**src/rtl/fsm_cmd_decoder.sv**
```systemverilog
// Command decoder FSM: IDLE/LOAD/RUN/LOCK with one busy cycle after each accepted command.
// Define FSM_ERR_LOCK_EN to force LOCK when the error counter saturates.
module fsm_cmd_decoder #(
  parameter int unsigned ERR_W = 4
) (
  input  logic             clk,
  input  logic             rst_n,
  input  logic [2:0]       cmd_in,
  input  logic             cmd_valid,
  output logic             cmd_ready,
  output logic [1:0]       state_out,
  output logic             err,
  output logic [ERR_W-1:0] err_cnt
);

  typedef enum logic [1:0] {
    StIdle = 2'd0,
    StLoad = 2'd1,
    StRun  = 2'd2,
    StLock = 2'd3
  } state_e;

  localparam logic [2:0] CmdNop    = 3'd0;
  localparam logic [2:0] CmdGoLoad = 3'd1;
  localparam logic [2:0] CmdGoRun  = 3'd2;
  localparam logic [2:0] CmdGoIdle = 3'd3;
  localparam logic [2:0] CmdGoLock = 3'd4;

  localparam logic [ERR_W-1:0] CntMax = '1;
  localparam logic [ERR_W-1:0] CntPre = CntMax - 1'b1;

  state_e           state_q;
  logic             ready_q;
  logic             err_q;
  logic [ERR_W-1:0] cnt_q;

  logic   cmd_ok;
  state_e cmd_tgt;
  logic   accept;

  assign accept = cmd_valid && ready_q && (cmd_in != CmdNop);

  // Legality and target of the presented command from the current state.
  always_comb begin
    cmd_ok  = 1'b0;
    cmd_tgt = state_q;
    case (state_q)
      StIdle: begin
        if (cmd_in == CmdGoLoad) begin
          cmd_ok  = 1'b1;
          cmd_tgt = StLoad;
        end else if (cmd_in == CmdGoLock) begin
          cmd_ok  = 1'b1;
          cmd_tgt = StLock;
        end
      end
      StLoad: begin
        if (cmd_in == CmdGoRun) begin
          cmd_ok  = 1'b1;
          cmd_tgt = StRun;
        end else if (cmd_in == CmdGoIdle) begin
          cmd_ok  = 1'b1;
          cmd_tgt = StIdle;
        end else if (cmd_in == CmdGoLock) begin
          cmd_ok  = 1'b1;
          cmd_tgt = StLock;
        end
      end
      StRun: begin
        if (cmd_in == CmdGoIdle) begin
          cmd_ok  = 1'b1;
          cmd_tgt = StIdle;
        end else if (cmd_in == CmdGoLock) begin
          cmd_ok  = 1'b1;
          cmd_tgt = StLock;
        end
      end
      StLock: begin
        cmd_ok  = 1'b0;
        cmd_tgt = StLock;
      end
      default: begin
        cmd_ok  = 1'b1;
        cmd_tgt = StIdle;
      end
    endcase
  end

  always_ff @(posedge clk or negedge rst_n) begin
    if (!rst_n) begin
      state_q <= StIdle;
      ready_q <= 1'b1;
      err_q   <= 1'b0;
      cnt_q   <= '0;
    end else begin
      err_q <= 1'b0;
      if (state_q == StLock) begin
        ready_q <= 1'b0;
      end else if (!ready_q) begin
        ready_q <= 1'b1;
      end
      if (accept) begin
        ready_q <= 1'b0;
        if (cmd_ok) begin
          state_q <= cmd_tgt;
        end else begin
          err_q <= 1'b1;
          if (cnt_q != CntMax) begin
            cnt_q <= cnt_q + 1'b1;
          end
`ifdef FSM_ERR_LOCK_EN
          if (cnt_q == CntPre) begin
            state_q <= StLock;
          end
`endif
        end
      end
    end
  end

  assign cmd_ready = ready_q;
  assign state_out = state_q;
  assign err       = err_q;
  assign err_cnt   = cnt_q;

endmodule

```
**config.mk**
```make
export PLATFORM = ihp-sg13g2
export DESIGN_NAME = fsm_cmd_decoder
export DESIGN_NICKNAME = d
export VERILOG_FILES = /design/src/rtl/fsm_cmd_decoder.sv
export SDC_FILE = /design/constraint.sdc
export NUM_CORES = 1
export LEC_CHECK = 0
export BUFFER_PORTS_ARGS = -buffer_cell sg13g2_buf_4
export CAP_MARGIN = 40
export CORE_AREA = 18 18 81 84
export DETAILED_ROUTE_END_ITERATION = 10
export DIE_AREA = 0 0 99 102
export PLACE_DENSITY_LB_ADDON = 0.2
export SYNTH_ARGS = -nofsm -noshare
export SYNTH_HDL_FRONTEND = slang
export SYNTH_SLANG_ARGS = --single-unit
```
**constraint.sdc**
```tcl
create_clock -name clk -period 1.5 [get_ports clk]
set_clock_uncertainty 0.1 [all_clocks]
set_input_delay 0.075 -clock clk [delete_from_list [all_inputs] [get_ports clk]]
set_output_delay 0.075 -clock clk [all_outputs]
set_load 0.005 [all_outputs]
```
# After elaboration in Yosys (flattened, before gate mapping)
# Index checks and enable logic that the tools add are counted.
[classes]
n_bitwise = 1
addsub = 1
div = 0
multipliers = 0
magnitude_cmp = 0
eq_ne = 8
muxes = 14
shifts = 0
reduce_logical = 6
[op_table]
columns = ["op", "count"]
rows = [
  ["two-way mux 1 bit", 8],
  ["two-way mux 2 bit", 4],
  ["case mux 2 bit (4 select lines)", 1],
  ["== test 3 x 2 -> 1 bit, second input constant", 2],
  ["adder 4 x 1 -> 4 bit, second input constant", 1],
  ["== test 2 bit, second input constant", 2],
  ["!= test 4 bit, second input constant", 1],
  ["case mux 1 bit (4 select lines)", 1],
  ["== test 3 x 1 -> 1 bit, second input constant", 1],
  ["== test 3 bit, second input constant", 1],
  ["AND reduction 3 bit", 1],
  ["nonzero test 3 bit", 1],
  ["== test 2 x 1 -> 1 bit, second input constant", 1],
  ["logical AND 1 bit", 2],
  ["logical NOT 2 bit", 1],
  ["AND reduction 2 bit", 1],
  ["NOT 1 bit", 1],
]
[word_totals]
mem_bits_rw = 0
romBits = 0
n_memories = 0
inputBits = 6
regBits = 8
word_cells = 34
latchBits = 0
out_inout_bits = 8

# Depth between registers and ports, before layout
# Gate-level depths: netlist (run 1).
[depth]
word_depth = 7
ltp_mapped = 4
mapped_depth_nobuf = 4

# Least setup slack after synthesis (run 1)
# Ideal clock, no wire load.
[synth_path]
kind = "register -> register"
from = "register state_q[1], in the netlist state_out[1]"
to = "register cnt_q[2], in the netlist err_cnt[2]"
arrival_time_ns = 0.789
stages_incl_launch_ff = 5
n_path_buf = 0
path_slack_ns = 0.489
setup_time_ns = 0.122
required_ns = 1.278
period_less_slack_ns = 1.011
path_cell_list = "dfrbpq_1 > xor2_1 > nor4_2 > nor4_1 > mux2_1"
[synth_between]
elab_chain_cells = 4
word_cells_on_any_way = 7
classes_between = "3 x eq/ne; 1 x mux; 1 x bitwise; 2 x reduce/logical"
[synth_rtl]
columns = ["element", "line_no", "source"]
rows = [
  ["start: declaration", "32", "state_e state_q;"],
  ["start signal: assignment", "91", "state_q <= StIdle;"],
  ["start signal: assignment", "105", "state_q <= cmd_tgt;"],
  ["== test 2 bit (tied with other cells)", "47", "case (state_q)"],
  ["case mux 1 bit (4 select lines) *", "47", ""],
  ["NOT 1 bit (no source line) *", "n/a", ""],
  ["AND reduction 3 bit (no source line) *", "n/a", ""],
  ["end signal: assignment", "109", "cnt_q <= cnt_q + 1'b1;"],
  ["end: declaration", "35", "logic [ERR_W-1:0] cnt_q;"],
]
# Mark *: on every way between the ends. The rest lies on a longest branch, timed or not.
# A chain may end at the register's enable or synchronous reset.

# Worst setup path after layout (run 1)
[layout_path]
from = "input cmd_in[0]"
to = "register cnt_q[2], in the netlist err_cnt[2]"
[layout_between]
elab_chain_cells = 7
word_cells_on_any_way = 13
classes_between = "4 x eq/ne; 5 x mux; 1 x bitwise; 3 x reduce/logical"
[layout_rtl]
columns = ["element", "line_no", "source"]
rows = [
  ["start: declaration", "8", "input logic [2:0] cmd_in,"],
  ["== test 3 bit", "52, 64, 73", ""],
  ["two-way mux 1 bit", "52, 64, 73", ""],
  ["two-way mux 1 bit", "61", "end else if (cmd_in == CmdGoIdle) begin"],
  ["two-way mux 1 bit", "58", "if (cmd_in == CmdGoRun) begin"],
  ["case mux 1 bit (4 select lines)", "47", ""],
  ["NOT 1 bit (no source line)", "n/a", ""],
  ["AND reduction 3 bit (no source line) *", "n/a", ""],
]
# Marks and branches as above.

==> results of run 1 <==
-- through the flow --
| step | setup WS, ns | power [mW] | util | hold WS [ns] | std cells |
|---|---|---|---|---|---|
| after global routing | 0.2465 | 0.8070 | 0.2683 | 0.02677 | 67 |
| after global placement | 0.4270 | 0.6725 | 0.2575 | 0.1541 | 63 |
| final | 0.3063 | 0.7479 | 0.2683 | 0.03885 | 67 |
| after CTS | 0.3084 | 0.7568 | 0.2683 | 0.04115 | 67 |
| after floorplan | 0.4889 | 0.5401 | - | 0.04708 | 50 |
| after detailed placement | 0.4223 | 0.6705 | 0.2575 | 0.1500 | 63 |
-- power by group through the flow --
stage / clock (mW) / combinational, mW / sequential [mW]
after floorplan: 0 / 0.103 / 0.437
after global placement: 0 / 0.219 / 0.453
after detailed placement: 0 / 0.218 / 0.453
after CTS: 0.0869 / 0.220 / 0.450
after global routing: 0.102 / 0.243 / 0.462
final: 0.0853 / 0.215 / 0.447
-- layer usage --
metal   up-vias  wire length [microns]  part of all wire  track usage
Metal3        0                    851              0.56      0.04794
Metal5        -                      0                 0            0
Metal2      182                    675              0.44      0.05078
Metal4        0                      0                 0            0
Metal1      216                      -                 -            -
-- timing repair --
action	4_1_cts	5_1_grt
endpoints found under the setup margin	0	0
hold buffers	1	0
hold endpoints to repair	1	0
-- synthesized netlist by cell type --
master,n
inv_1,4
nand2_1,4
nor3_2,1
o21ai_1,3
nor2_1,4
nor2b_2,1
nor4_1,1
xor2_1,1
nor3_1,2
nand4_1,1
and2_1,2
nor4_2,3
nand3_1,1
dfrbpq_1,8
nand2b_1,3
a21oi_1,4
nand3b_1,2
mux2_1,3
or3_1,1
a21o_1,1
-- cells by family (layout without fill, tap and decap cells) --
kind of cell | after synthesis | in the layout | share of synthesized area
simple gates | 26 | 26 | 0.3376
compound gates | 8 | 8 | 0.09032
flops | 8 | 8 | 0.4645
buf+inv | 4 | 21 | 0.02581
mux | 3 | 3 | 0.06452
xor+xnor | 1 | 1 | 0.01720
-- worst max path at each step --
stage                      end  slack [ns]         start
global route        err_cnt[2]        0.25     cmd_in[0]
detailed placement  err_cnt[2]        0.42  state_out[1]
floorplan           err_cnt[2]        0.49  state_out[1]
CTS                 err_cnt[2]        0.31     cmd_in[0]
global placement    err_cnt[2]        0.43  state_out[1]
finish              err_cnt[2]        0.31     cmd_in[0]
-- area by class of cell --
type / instances / share of cell area
timing repair buffer: 14 / 0.1906
sequential: 8 / 0.3642
clock buffer: 3 / 0.02530
inverter: 4 / 0.02024
multi-input combinational: 38 / 0.3997
-- worst max-delay path: stages --
cell and delay, ns:
dlygate4sd3_1 0.35, buf_4 0.10, or3_1 0.12, nand4_1 0.12
nor4_1 0.16, mux2_1 0.20
-- registers in the layout, summed over array words and instances, names as in the netlist --
signal,cells
err_cnt,4
state_out,2
cmd_ready,1
err,1
==> flow_metrics.env, run 1 <==
export IMPL_seqCellArea_sq_um=391.9
export IMPL_syn_to_final_growth_pct=27.53
export IMPL_finalCritPeriodShare=0.7958
export IMPL_synth_seq_cells=8
export IMPL_cts_resized=0
export IMPL_endpoint_kind="flop"
export IMPL_share_comb_of_total_power=0.288
export IMPL_min_path_type="primary input to asynchronous set/reset pin"
export IMPL_min_period_ns=1.194
export IMPL_chipHeight_microns=102
export IMPL_fanout_violations=0
export IMPL_hold_viol_final=0
export IMPL_port_buffers=13
export IMPL_antenna_found_initial=0
export IMPL_vdd_ir_drop_max_v=0.001465
export IMPL_drv_cap=0
export IMPL_report_final_slew_viol_count=0
export IMPL_dp_hpwl_microns=1188
export IMPL_synthDominantCellAreaShare=0.4645
export IMPL_nets=75
export IMPL_final_common_cell="buf_4"
export IMPL_r2r_end="err_cnt[2]"
export IMPL_synth_fp_nets=56
export IMPL_grt_max_degree=9
export IMPL_clock_path_buffers=2
export IMPL_worst_r2r_path_depth=4
export IMPL_clkTransAtPathRegs_ns=0.05
export IMPL_drive_gt1_frac=0.3134
export IMPL_cts_made_buffers=3
export IMPL_antenna_cells=0
export IMPL_rsz0062_at_grt="no"
export IMPL_synthTopCellsByArea="dfrbpq_1 (46%), nor4_2 (7.7%), mux2_1 (6.5%)"
export IMPL_power_density_mw_per_mm2=695.1
export IMPL_synth_cell_type_count=20
export IMPL_synth_seq_area_share=0.4645
export IMPL_dpl_instance_area_sq_mm=0.001032
export IMPL_multiInputGateArea_sq_um=430.0
export IMPL_slew_headroom=0.8988
export IMPL_gp_congestion=0.5014
export IMPL_p_leak_nw=187.7
export IMPL_crit_arrival_ns=1.13
export IMPL_tritoncts="done"
export IMPL_drtPass1Iterations=2
export IMPL_outcome="finished clean"
export IMPL_r2r_slack_ns=0.40
export IMPL_first_global_vias=453
export IMPL_clock_latency_ns=0.15
export IMPL_mostFrequentLayoutCells="buf_4 (13), dfrbpq_1 (8)"
export IMPL_initial_core_util=0.2104
export IMPL_core_area_sq_mm=0.004010
export IMPL_p_int_uw=568.0
export IMPL_timing_rr_start="state_out[1]"
export IMPL_p_seq_frac=0.598
export IMPL_viasPerCell=5.940
export IMPL_taps=0
export IMPL_swShare=0.2403
export IMPL_design_area_sq_mm=0.001076
export IMPL_num_vias=398
export IMPL_cp_required_ns=1.44
export IMPL_first_iter_violations=41
export IMPL_wl_per_cell_microns=22.79
export IMPL_clock_sinks=8
export IMPL_drt_total_wl_microns=1527
export IMPL_synth_cells=50
export IMPL_grt_pass1_wl_microns=2736
export IMPL_tightest_slew_ns=0.2538
export IMPL_fp_dieW_microns=99
export IMPL_yosysTopAreaCell="dfrbpq_1"
export IMPL_setup_violations_final=0
export IMPL_grt_total_usage=0.02472
export IMPL_path_max_fanout=6
export IMPL_root_buffer="buf_2"
export IMPL_max_freq_mhz=837.7
export IMPL_synth_area_sq_um=843.7
export IMPL_cts_setup_buffers=0
export IMPL_fin_setup_tns_ns=0
export IMPL_nFillCells=282
export IMPL_p_clk_frac=0.114
export IMPL_crit_type="primary input to flop"
export IMPL_switching_power_uw=179.7
export IMPL_dieArea_sq_mm=0.01010
export IMPL_grt_remaining_overflow=0
export IMPL_startpoint_type="primary input"
export IMPL_ys_warn_count=1
export IMPL_io_pins=14
export IMPL_synth_avg_cell_area_sq_um=16.87
export IMPL_h_tree_depth=1
export IMPL_num_rows=17
export IMPL_drc=0
export IMPL_ant_nets=0
Note: power is estimated with default switching activity, not from simulation.
==> inputs of run 2 (changes only) <==
--- a/config.mk
+++ b/config.mk
@@ -5,6 +5,7 @@
 export SDC_FILE = /design/constraint.sdc
 export NUM_CORES = 1
 export LEC_CHECK = 0
+export ABC_AREA = 1
 export BUFFER_PORTS_ARGS = -buffer_cell sg13g2_buf_4
 export CAP_MARGIN = 40
 export CORE_AREA = 18 18 81 84
==> constraint.sdc (replaced) <==
create_clock -name clk -period 1.1 [get_ports clk]
set_clock_uncertainty 0.1 [all_clocks]
set_input_delay 0.055 -clock clk [delete_from_list [all_inputs] [get_ports clk]]
set_output_delay 0.055 -clock clk [all_outputs]
set_load 0.005 [all_outputs]
==> run 2 against run 1 <==
- sequential cell count stayed put
- area after synthesis is 14% higher
- total power is 82% higher
- worst hold slack worse by 0.024 ns
- count of clock-buffer cells in the layout stayed put
- die area stayed put
- first-iteration DRC count is 51% lower
==> flow_metrics.env, run 2 <==
export IMPL_total_power_mw=1.359
export IMPL_wl_per_cell_microns=18.63
export IMPL_clock_latency_ns=0.16
export IMPL_core_area_sq_mm=0.004010
export IMPL_io_pins=14
export IMPL_initial_core_util=0.2398
export IMPL_p_leak_nw=175.8
export IMPL_crit_arrival_ns=0.97
export IMPL_mostFrequentLayoutCells="nand2_1 (20), buf_4 (13), inv_1 (8), buf_1 (8), nor2_1 (7)"
export IMPL_antenna_found_initial=0
export IMPL_drive_gt1_frac=0.3299
export IMPL_setup_ws_ns=0.07455
export IMPL_tightest_slew_ns=0.1703
export IMPL_final_common_cell="nand2_1"
export IMPL_worst_r2r_path_depth=8
export IMPL_whs_ns=0.01488
export IMPL_crit_slowest_cell="dfrbpq_2"
export IMPL_taps=0
export IMPL_gp_congestion=0.4657
export IMPL_synth_fp_nets=79
export IMPL_cts_hold_buffers_added=0
export IMPL_clock_path_buffers=2
export IMPL_synthDominantCellAreaShare=0.4075
export IMPL_r2r_end="state_out[1]"
export IMPL_rsz0062_at_grt="yes"
export IMPL_min_path_type="primary input to asynchronous set/reset pin"
export IMPL_synth_cell_type_count=16
export IMPL_clock_sinks=8
export IMPL_synth_cells=73
export IMPL_largest_reg_flops=4
export IMPL_viasPerCell=5.206
export IMPL_dp_slack_ns=0.04068
export IMPL_slew_headroom=0.9321
export IMPL_path_max_fanout=6
export IMPL_antenna_cells=0
export IMPL_yosys_cell_count_top_type="nand2_1"
export IMPL_report_final_slew_viol_count=0
export IMPL_cts_made_buffers=3
export IMPL_root_buffer="buf_2"
export IMPL_timing_rr_start="state_out[0]"
export IMPL_synth_avg_cell_area_sq_um=13.17
export IMPL_synthTopCellsByCount="nand2_1 (21), inv_1 (10), dfrbpq_1 (8)"
export IMPL_chipHeight_microns=102
export IMPL_h_tree_depth=1
export IMPL_grt_total_usage=0.02628
export IMPL_min_period_ns=1.025
export IMPL_drtPass1Iterations=4
export IMPL_ant_nets=0
export IMPL_first_iter_violations=20
export IMPL_fanout_violations=0
export IMPL_ys_warn_count=1
export IMPL_nets=105
export IMPL_synth_top_flop_cell="dfrbpq_1"
export IMPL_syn_to_final_growth_pct=29.62
export IMPL_yosysTopAreaCell="dfrbpq_1"
export IMPL_fp_dieW_microns=99
export IMPL_setup_violations_final=0
export IMPL_endpoint_kind="flop"
export IMPL_clkTransAtPathRegs_ns=0.06
export IMPL_grt_max_degree=9
export IMPL_fin_setup_tns_ns=0
export IMPL_tritoncts="done"
export IMPL_synth_area_sq_um=961.6
export IMPL_finalCritPeriodShare=0.9322
export IMPL_dp_hpwl_microns=1460
export IMPL_power_density_mw_per_mm2=1090
export IMPL_num_vias=505
export IMPL_vdd_ir_drop_max_v=0.003913
export IMPL_dp_cells=88
export IMPL_crit_path_frequent_cell="nand2_1"
export IMPL_first_global_vias=514
export IMPL_r2r_slack_ns=0.07
export IMPL_outcome="finished clean"
export IMPL_synth_seq_area_share=0.4075
export IMPL_synthTopCellsByArea="dfrbpq_1 (41%), nand2_1 (16%), nor3_2 (6.8%)"
export IMPL_grt_pass1_wl_microns=2851
export IMPL_startpoint_type="flop"
export IMPL_drv_cap=0
export IMPL_cp_cell_sequence="xor2_1, buf_1, nand2_1, nand2_1, nand2_1, nand3_1, nor2_1, nor2_1"
export IMPL_slowest_delay_ns=0.23
export IMPL_fin_cells=97
export IMPL_port_buffers=13
export IMPL_crit_type="flop to flop"
export IMPL_hold_viol_final=0
export IMPL_num_rows=17
export IMPL_grt_remaining_overflow=0
export IMPL_dieArea_sq_mm=0.01010
export IMPL_cp_required_ns=1.04
export IMPL_drc=0
export IMPL_synth_seq_cells=8
export IMPL_max_freq_mhz=975.2
export IMPL_drt_total_wl_microns=1807
[run 2: final cells by class]
class	count	area, sq um
clock buffers	3	27.22
fillers	285	2763
inverters	11	65.32
multi-input cells	54	511.7
flip-flops and latches	8	395.5
repair buffers	21	246.8
[run 2: logic make-up (layout without fill, tap and decap cells)]
kind of cell / count (synthesis) / in the layout / synth area share
simple gates: 44 / 44 / 0.4019
flops: 8 / 8 / 0.4075
xor+xnor: 3 / 3 / 0.04528
compound gates: 7 / 7 / 0.08113
buf+inv: 11 / 35 / 0.06415
[run 2: worst max-delay path by stage]
stage            startpoint      endpoint  slack, ns  cells after the start
5_1_grt        state_out[1]  state_out[0]      -0.01                      6
6_report       state_out[0]  state_out[1]       0.07                      8
2_1_floorplan  state_out[0]    err_cnt[0]       0.17                      8
3_3_place_gp   state_out[1]    err_cnt[0]       0.04                      6
4_1_cts        state_out[0]    err_cnt[1]       0.01                      6
3_5_place_dp   state_out[0]    err_cnt[0]       0.04                      6
[run 2: report_power, final]
group / internal, mW / total (mW) / switching [mW]
Combinational: 0.310 / 0.587 / 0.277
Clock: 0.0540 / 0.120 / 0.0660
Sequential: 0.576 / 0.651 / 0.0755
[run 2: critical path, delay by kind of cell (launching register included)]
family | cells | cell delay (ns)
and+or+nand+nor | 6 | 0.29
DFF | 1 | 0.23
xor gates and xnor gates | 1 | 0.18
buffers and inverters | 1 | 0.11
[run 2: stage by stage]
step                      area (sq um)    util
after global routing              1246  0.3109
after CTS                         1192  0.2973
after detailed placement          1165  0.2905
final                             1246  0.3109
after floorplan                  961.6       -
after global placement            1165  0.2905
[run 2: repair_timing]
action                                  4_1_cts  5_1_grt
endpoints found under the hold margin         0        0
setup buffers                                 0        6
endpoints found under the setup margin        0        6
resized for setup                             0        5
[run 2: layer usage]
metal   GRT usage  routed length, microns  share of wire  vias to the layer above
Metal2    0.05501                     911           0.50                      221
Metal5          0                       0              0                        -
Metal4          0                       0              0                        0
Metal1          -                       -              -                      284
Metal3    0.05017                     896           0.50                        0
==> inputs of run 3 (changes only) <==
--- a/config.mk
+++ b/config.mk
@@ -6,11 +6,11 @@
 export NUM_CORES = 1
 export LEC_CHECK = 0
 export ABC_AREA = 1
-export BUFFER_PORTS_ARGS = -buffer_cell sg13g2_buf_4
 export CAP_MARGIN = 40
 export CORE_AREA = 18 18 81 84
 export DETAILED_ROUTE_END_ITERATION = 10
 export DIE_AREA = 0 0 99 102
+export DONT_BUFFER_PORTS = 1
 export PLACE_DENSITY_LB_ADDON = 0.2
 export SYNTH_ARGS = -nofsm -noshare
 export SYNTH_HDL_FRONTEND = slang
==> run 3 against run 2 <==
- sequential power increased by 2%
- core utilization decreased by 3.5 points
- final area fell by 11%
- total power is 8.9% lower
- via count is 8.3% lower
- first-iteration DRC count grew 30%
- largest power group unchanged
==> flow_metrics.env, run 3 (synthesis gave the netlist of run 2 again) <==
export IMPL_root_buffer="buf_2"
export IMPL_max_freq_mhz=965.8
export IMPL_outcome="finished clean"
export IMPL_ant_nets=0
export IMPL_crit_arrival_ns=0.97
export IMPL_grt_max_degree=9
export IMPL_vdd_ir_drop_max_v=0.005157
export IMPL_crit_slowest_cell="dfrbpq_2"
export IMPL_dp_hpwl_microns=1389
export IMPL_dr_wl_metal4_microns=2
export IMPL_io_pins=14
export IMPL_antenna_found_initial=0
export IMPL_gp_congestion=0.4712
export IMPL_drt_total_wl_microns=1714
export IMPL_core_area_sq_mm=0.004010
export IMPL_first_iter_violations=26
export IMPL_drc=0
export IMPL_metal2_length_microns=768
export IMPL_p_seq_frac=0.539
export IMPL_route_metal3_wl_microns=943
export IMPL_p_clk_frac=0.093
export IMPL_cp_required_ns=1.04
export IMPL_p_int_uw=839.1
export IMPL_startpoint="state_out[1]"
export IMPL_port_buffers=0
export IMPL_grt_pass1_wl_microns=2966
export IMPL_worst_path_buf_inv=1
export IMPL_drv_cap=0
export IMPL_hp_start="cmd_in[2]"
export IMPL_slowest_delay_ns=0.22
export IMPL_num_rows=17
export IMPL_report_final_slew_viol_count=0
export IMPL_swShare=0.3222
export IMPL_timing_rr_start="state_out[1]"
export IMPL_tritoncts="done"
export IMPL_wl_per_cell_microns=19.48
export IMPL_min_path_type="primary input to flop"
export IMPL_clock_sinks=8
export IMPL_path_max_fanout=6
export IMPL_hold_viol_final=0
export IMPL_clock_latency_ns=0.15
export IMPL_cts_made_buffers=3
export IMPL_setup_violations_final=0
export IMPL_fin_util=0.2756
export IMPL_finalCritPeriodShare=0.9413
export IMPL_share_comb_of_total_power=0.368
export IMPL_chipHeight_microns=102
export IMPL_mostFrequentLayoutCells="nand2_1 (21), inv_1 (10), buf_1 (9), nor2_1 (6)"
export IMPL_drtPass1Iterations=2
export IMPL_cp_cell_sequence="xor2_1, nand2_1, nand2_2, nor3_2, buf_1, a21o_1"
export IMPL_slew_headroom=0.9080
export IMPL_num_vias=463
export IMPL_nets=96
export IMPL_startpoint_type="flop"
export IMPL_clkTransAtPathRegs_ns=0.05
export IMPL_min_period_ns=1.035
export IMPL_fanout_violations=0
export IMPL_crit_type="flop to flop"
export IMPL_drive_gt1_frac=0.2159
export IMPL_tightest_slew_ns=0.2307
export IMPL_p_leak_nw=183.1
export IMPL_endpoint_kind="flop"
export IMPL_h_tree_depth=1
export IMPL_viasPerCell=5.261
export IMPL_dp_cells=77
export IMPL_initial_core_util=0.2398
export IMPL_clock_path_buffers=2
export IMPL_total_power_mw=1.238
export IMPL_taps=0
export IMPL_power_density_mw_per_mm2=1121
export IMPL_final_common_cell="nand2_1"
export IMPL_fp_dieW_microns=99
export IMPL_syn_to_final_growth_pct=14.91
export IMPL_dieArea_sq_mm=0.01010
export IMPL_first_global_vias=494
export IMPL_grt_remaining_overflow=0
export IMPL_antenna_cells=0
export IMPL_switching_power_uw=399.0
export IMPL_largest_reg_flops=4
export IMPL_grt_total_usage=0.02660
export IMPL_path_delay_family="simple AND/OR/NAND/NOR gates"
export IMPL_fin_cells=88
run 3: final timing paths:
check                              to  slack [ns]  depth (start not counted)
max in group asynchronous   cmd_ready        0.41                          1
min reg2reg                err_cnt[3]        0.22                          1
min                         cmd_ready        0.03                          4
max                        err_cnt[3]        0.06                          6
min in group asynchronous  err_cnt[1]        0.46                          1
max reg2reg                err_cnt[3]        0.06                          6
run 3: power groups by stage:
stage | Combinational [mW] | Clock, mW | Sequential (mW)
after floorplan | 0.301 | 0 | 0.650
after global placement | 0.418 | 0 | 0.659
after detailed placement | 0.407 | 0 | 0.666
after CTS | 0.418 | 0.118 | 0.661
after global routing | 0.529 | 0.134 | 0.686
final | 0.455 | 0.116 | 0.667
run 3: per-stage QoR:
stage / TNS (ns) / setup slack (ns) / hold slack (ns) / cell area [sq um]
final: 0 / 0.06458 / 0.03093 / 1105
after global routing: -0.02514 / -0.01668 / 0.04371 / 1105
after CTS: 0 / 0.03496 / 0.04574 / 1051
after detailed placement: 0 / 0.04743 / 0.05593 / 990.7
after global placement: 0 / 0.06133 / 0.05552 / 990.7
after floorplan: 0 / 0.1726 / 0.05201 / 961.6
run 3: routing by layer:
layer   share of wire  up-vias  GRT usage
Metal5              0        -          0
Metal4         0.0012        0          0
Metal3           0.55        2    0.05388
Metal2           0.45      196    0.05172
Metal1              -      265          -
run 3: what timing repair did:
| item | CTS | global route |
|---|---|---|
| setup endpoints to repair | 0 | 6 |
| setup buffers | 0 | 6 |
| hold endpoints to repair | 9 | 0 |
| hold buffers | 2 | 0 |
| gates resized for setup | 0 | 4 |
run 3: area by class of cell:
type	count	area, sq um
multi-input combinational	54	511.7
fill	288	2905
timing repair buffer	12	107.1
inverter	11	61.69
clock buffer	3	27.22
sequential	8	397.4
run 3: tightest hold or removal path, delay by kind of cell:
family                 cells  cell delay (ns)
and+or+nand+nor            3             0.16
buffers and inverters      1             0.04
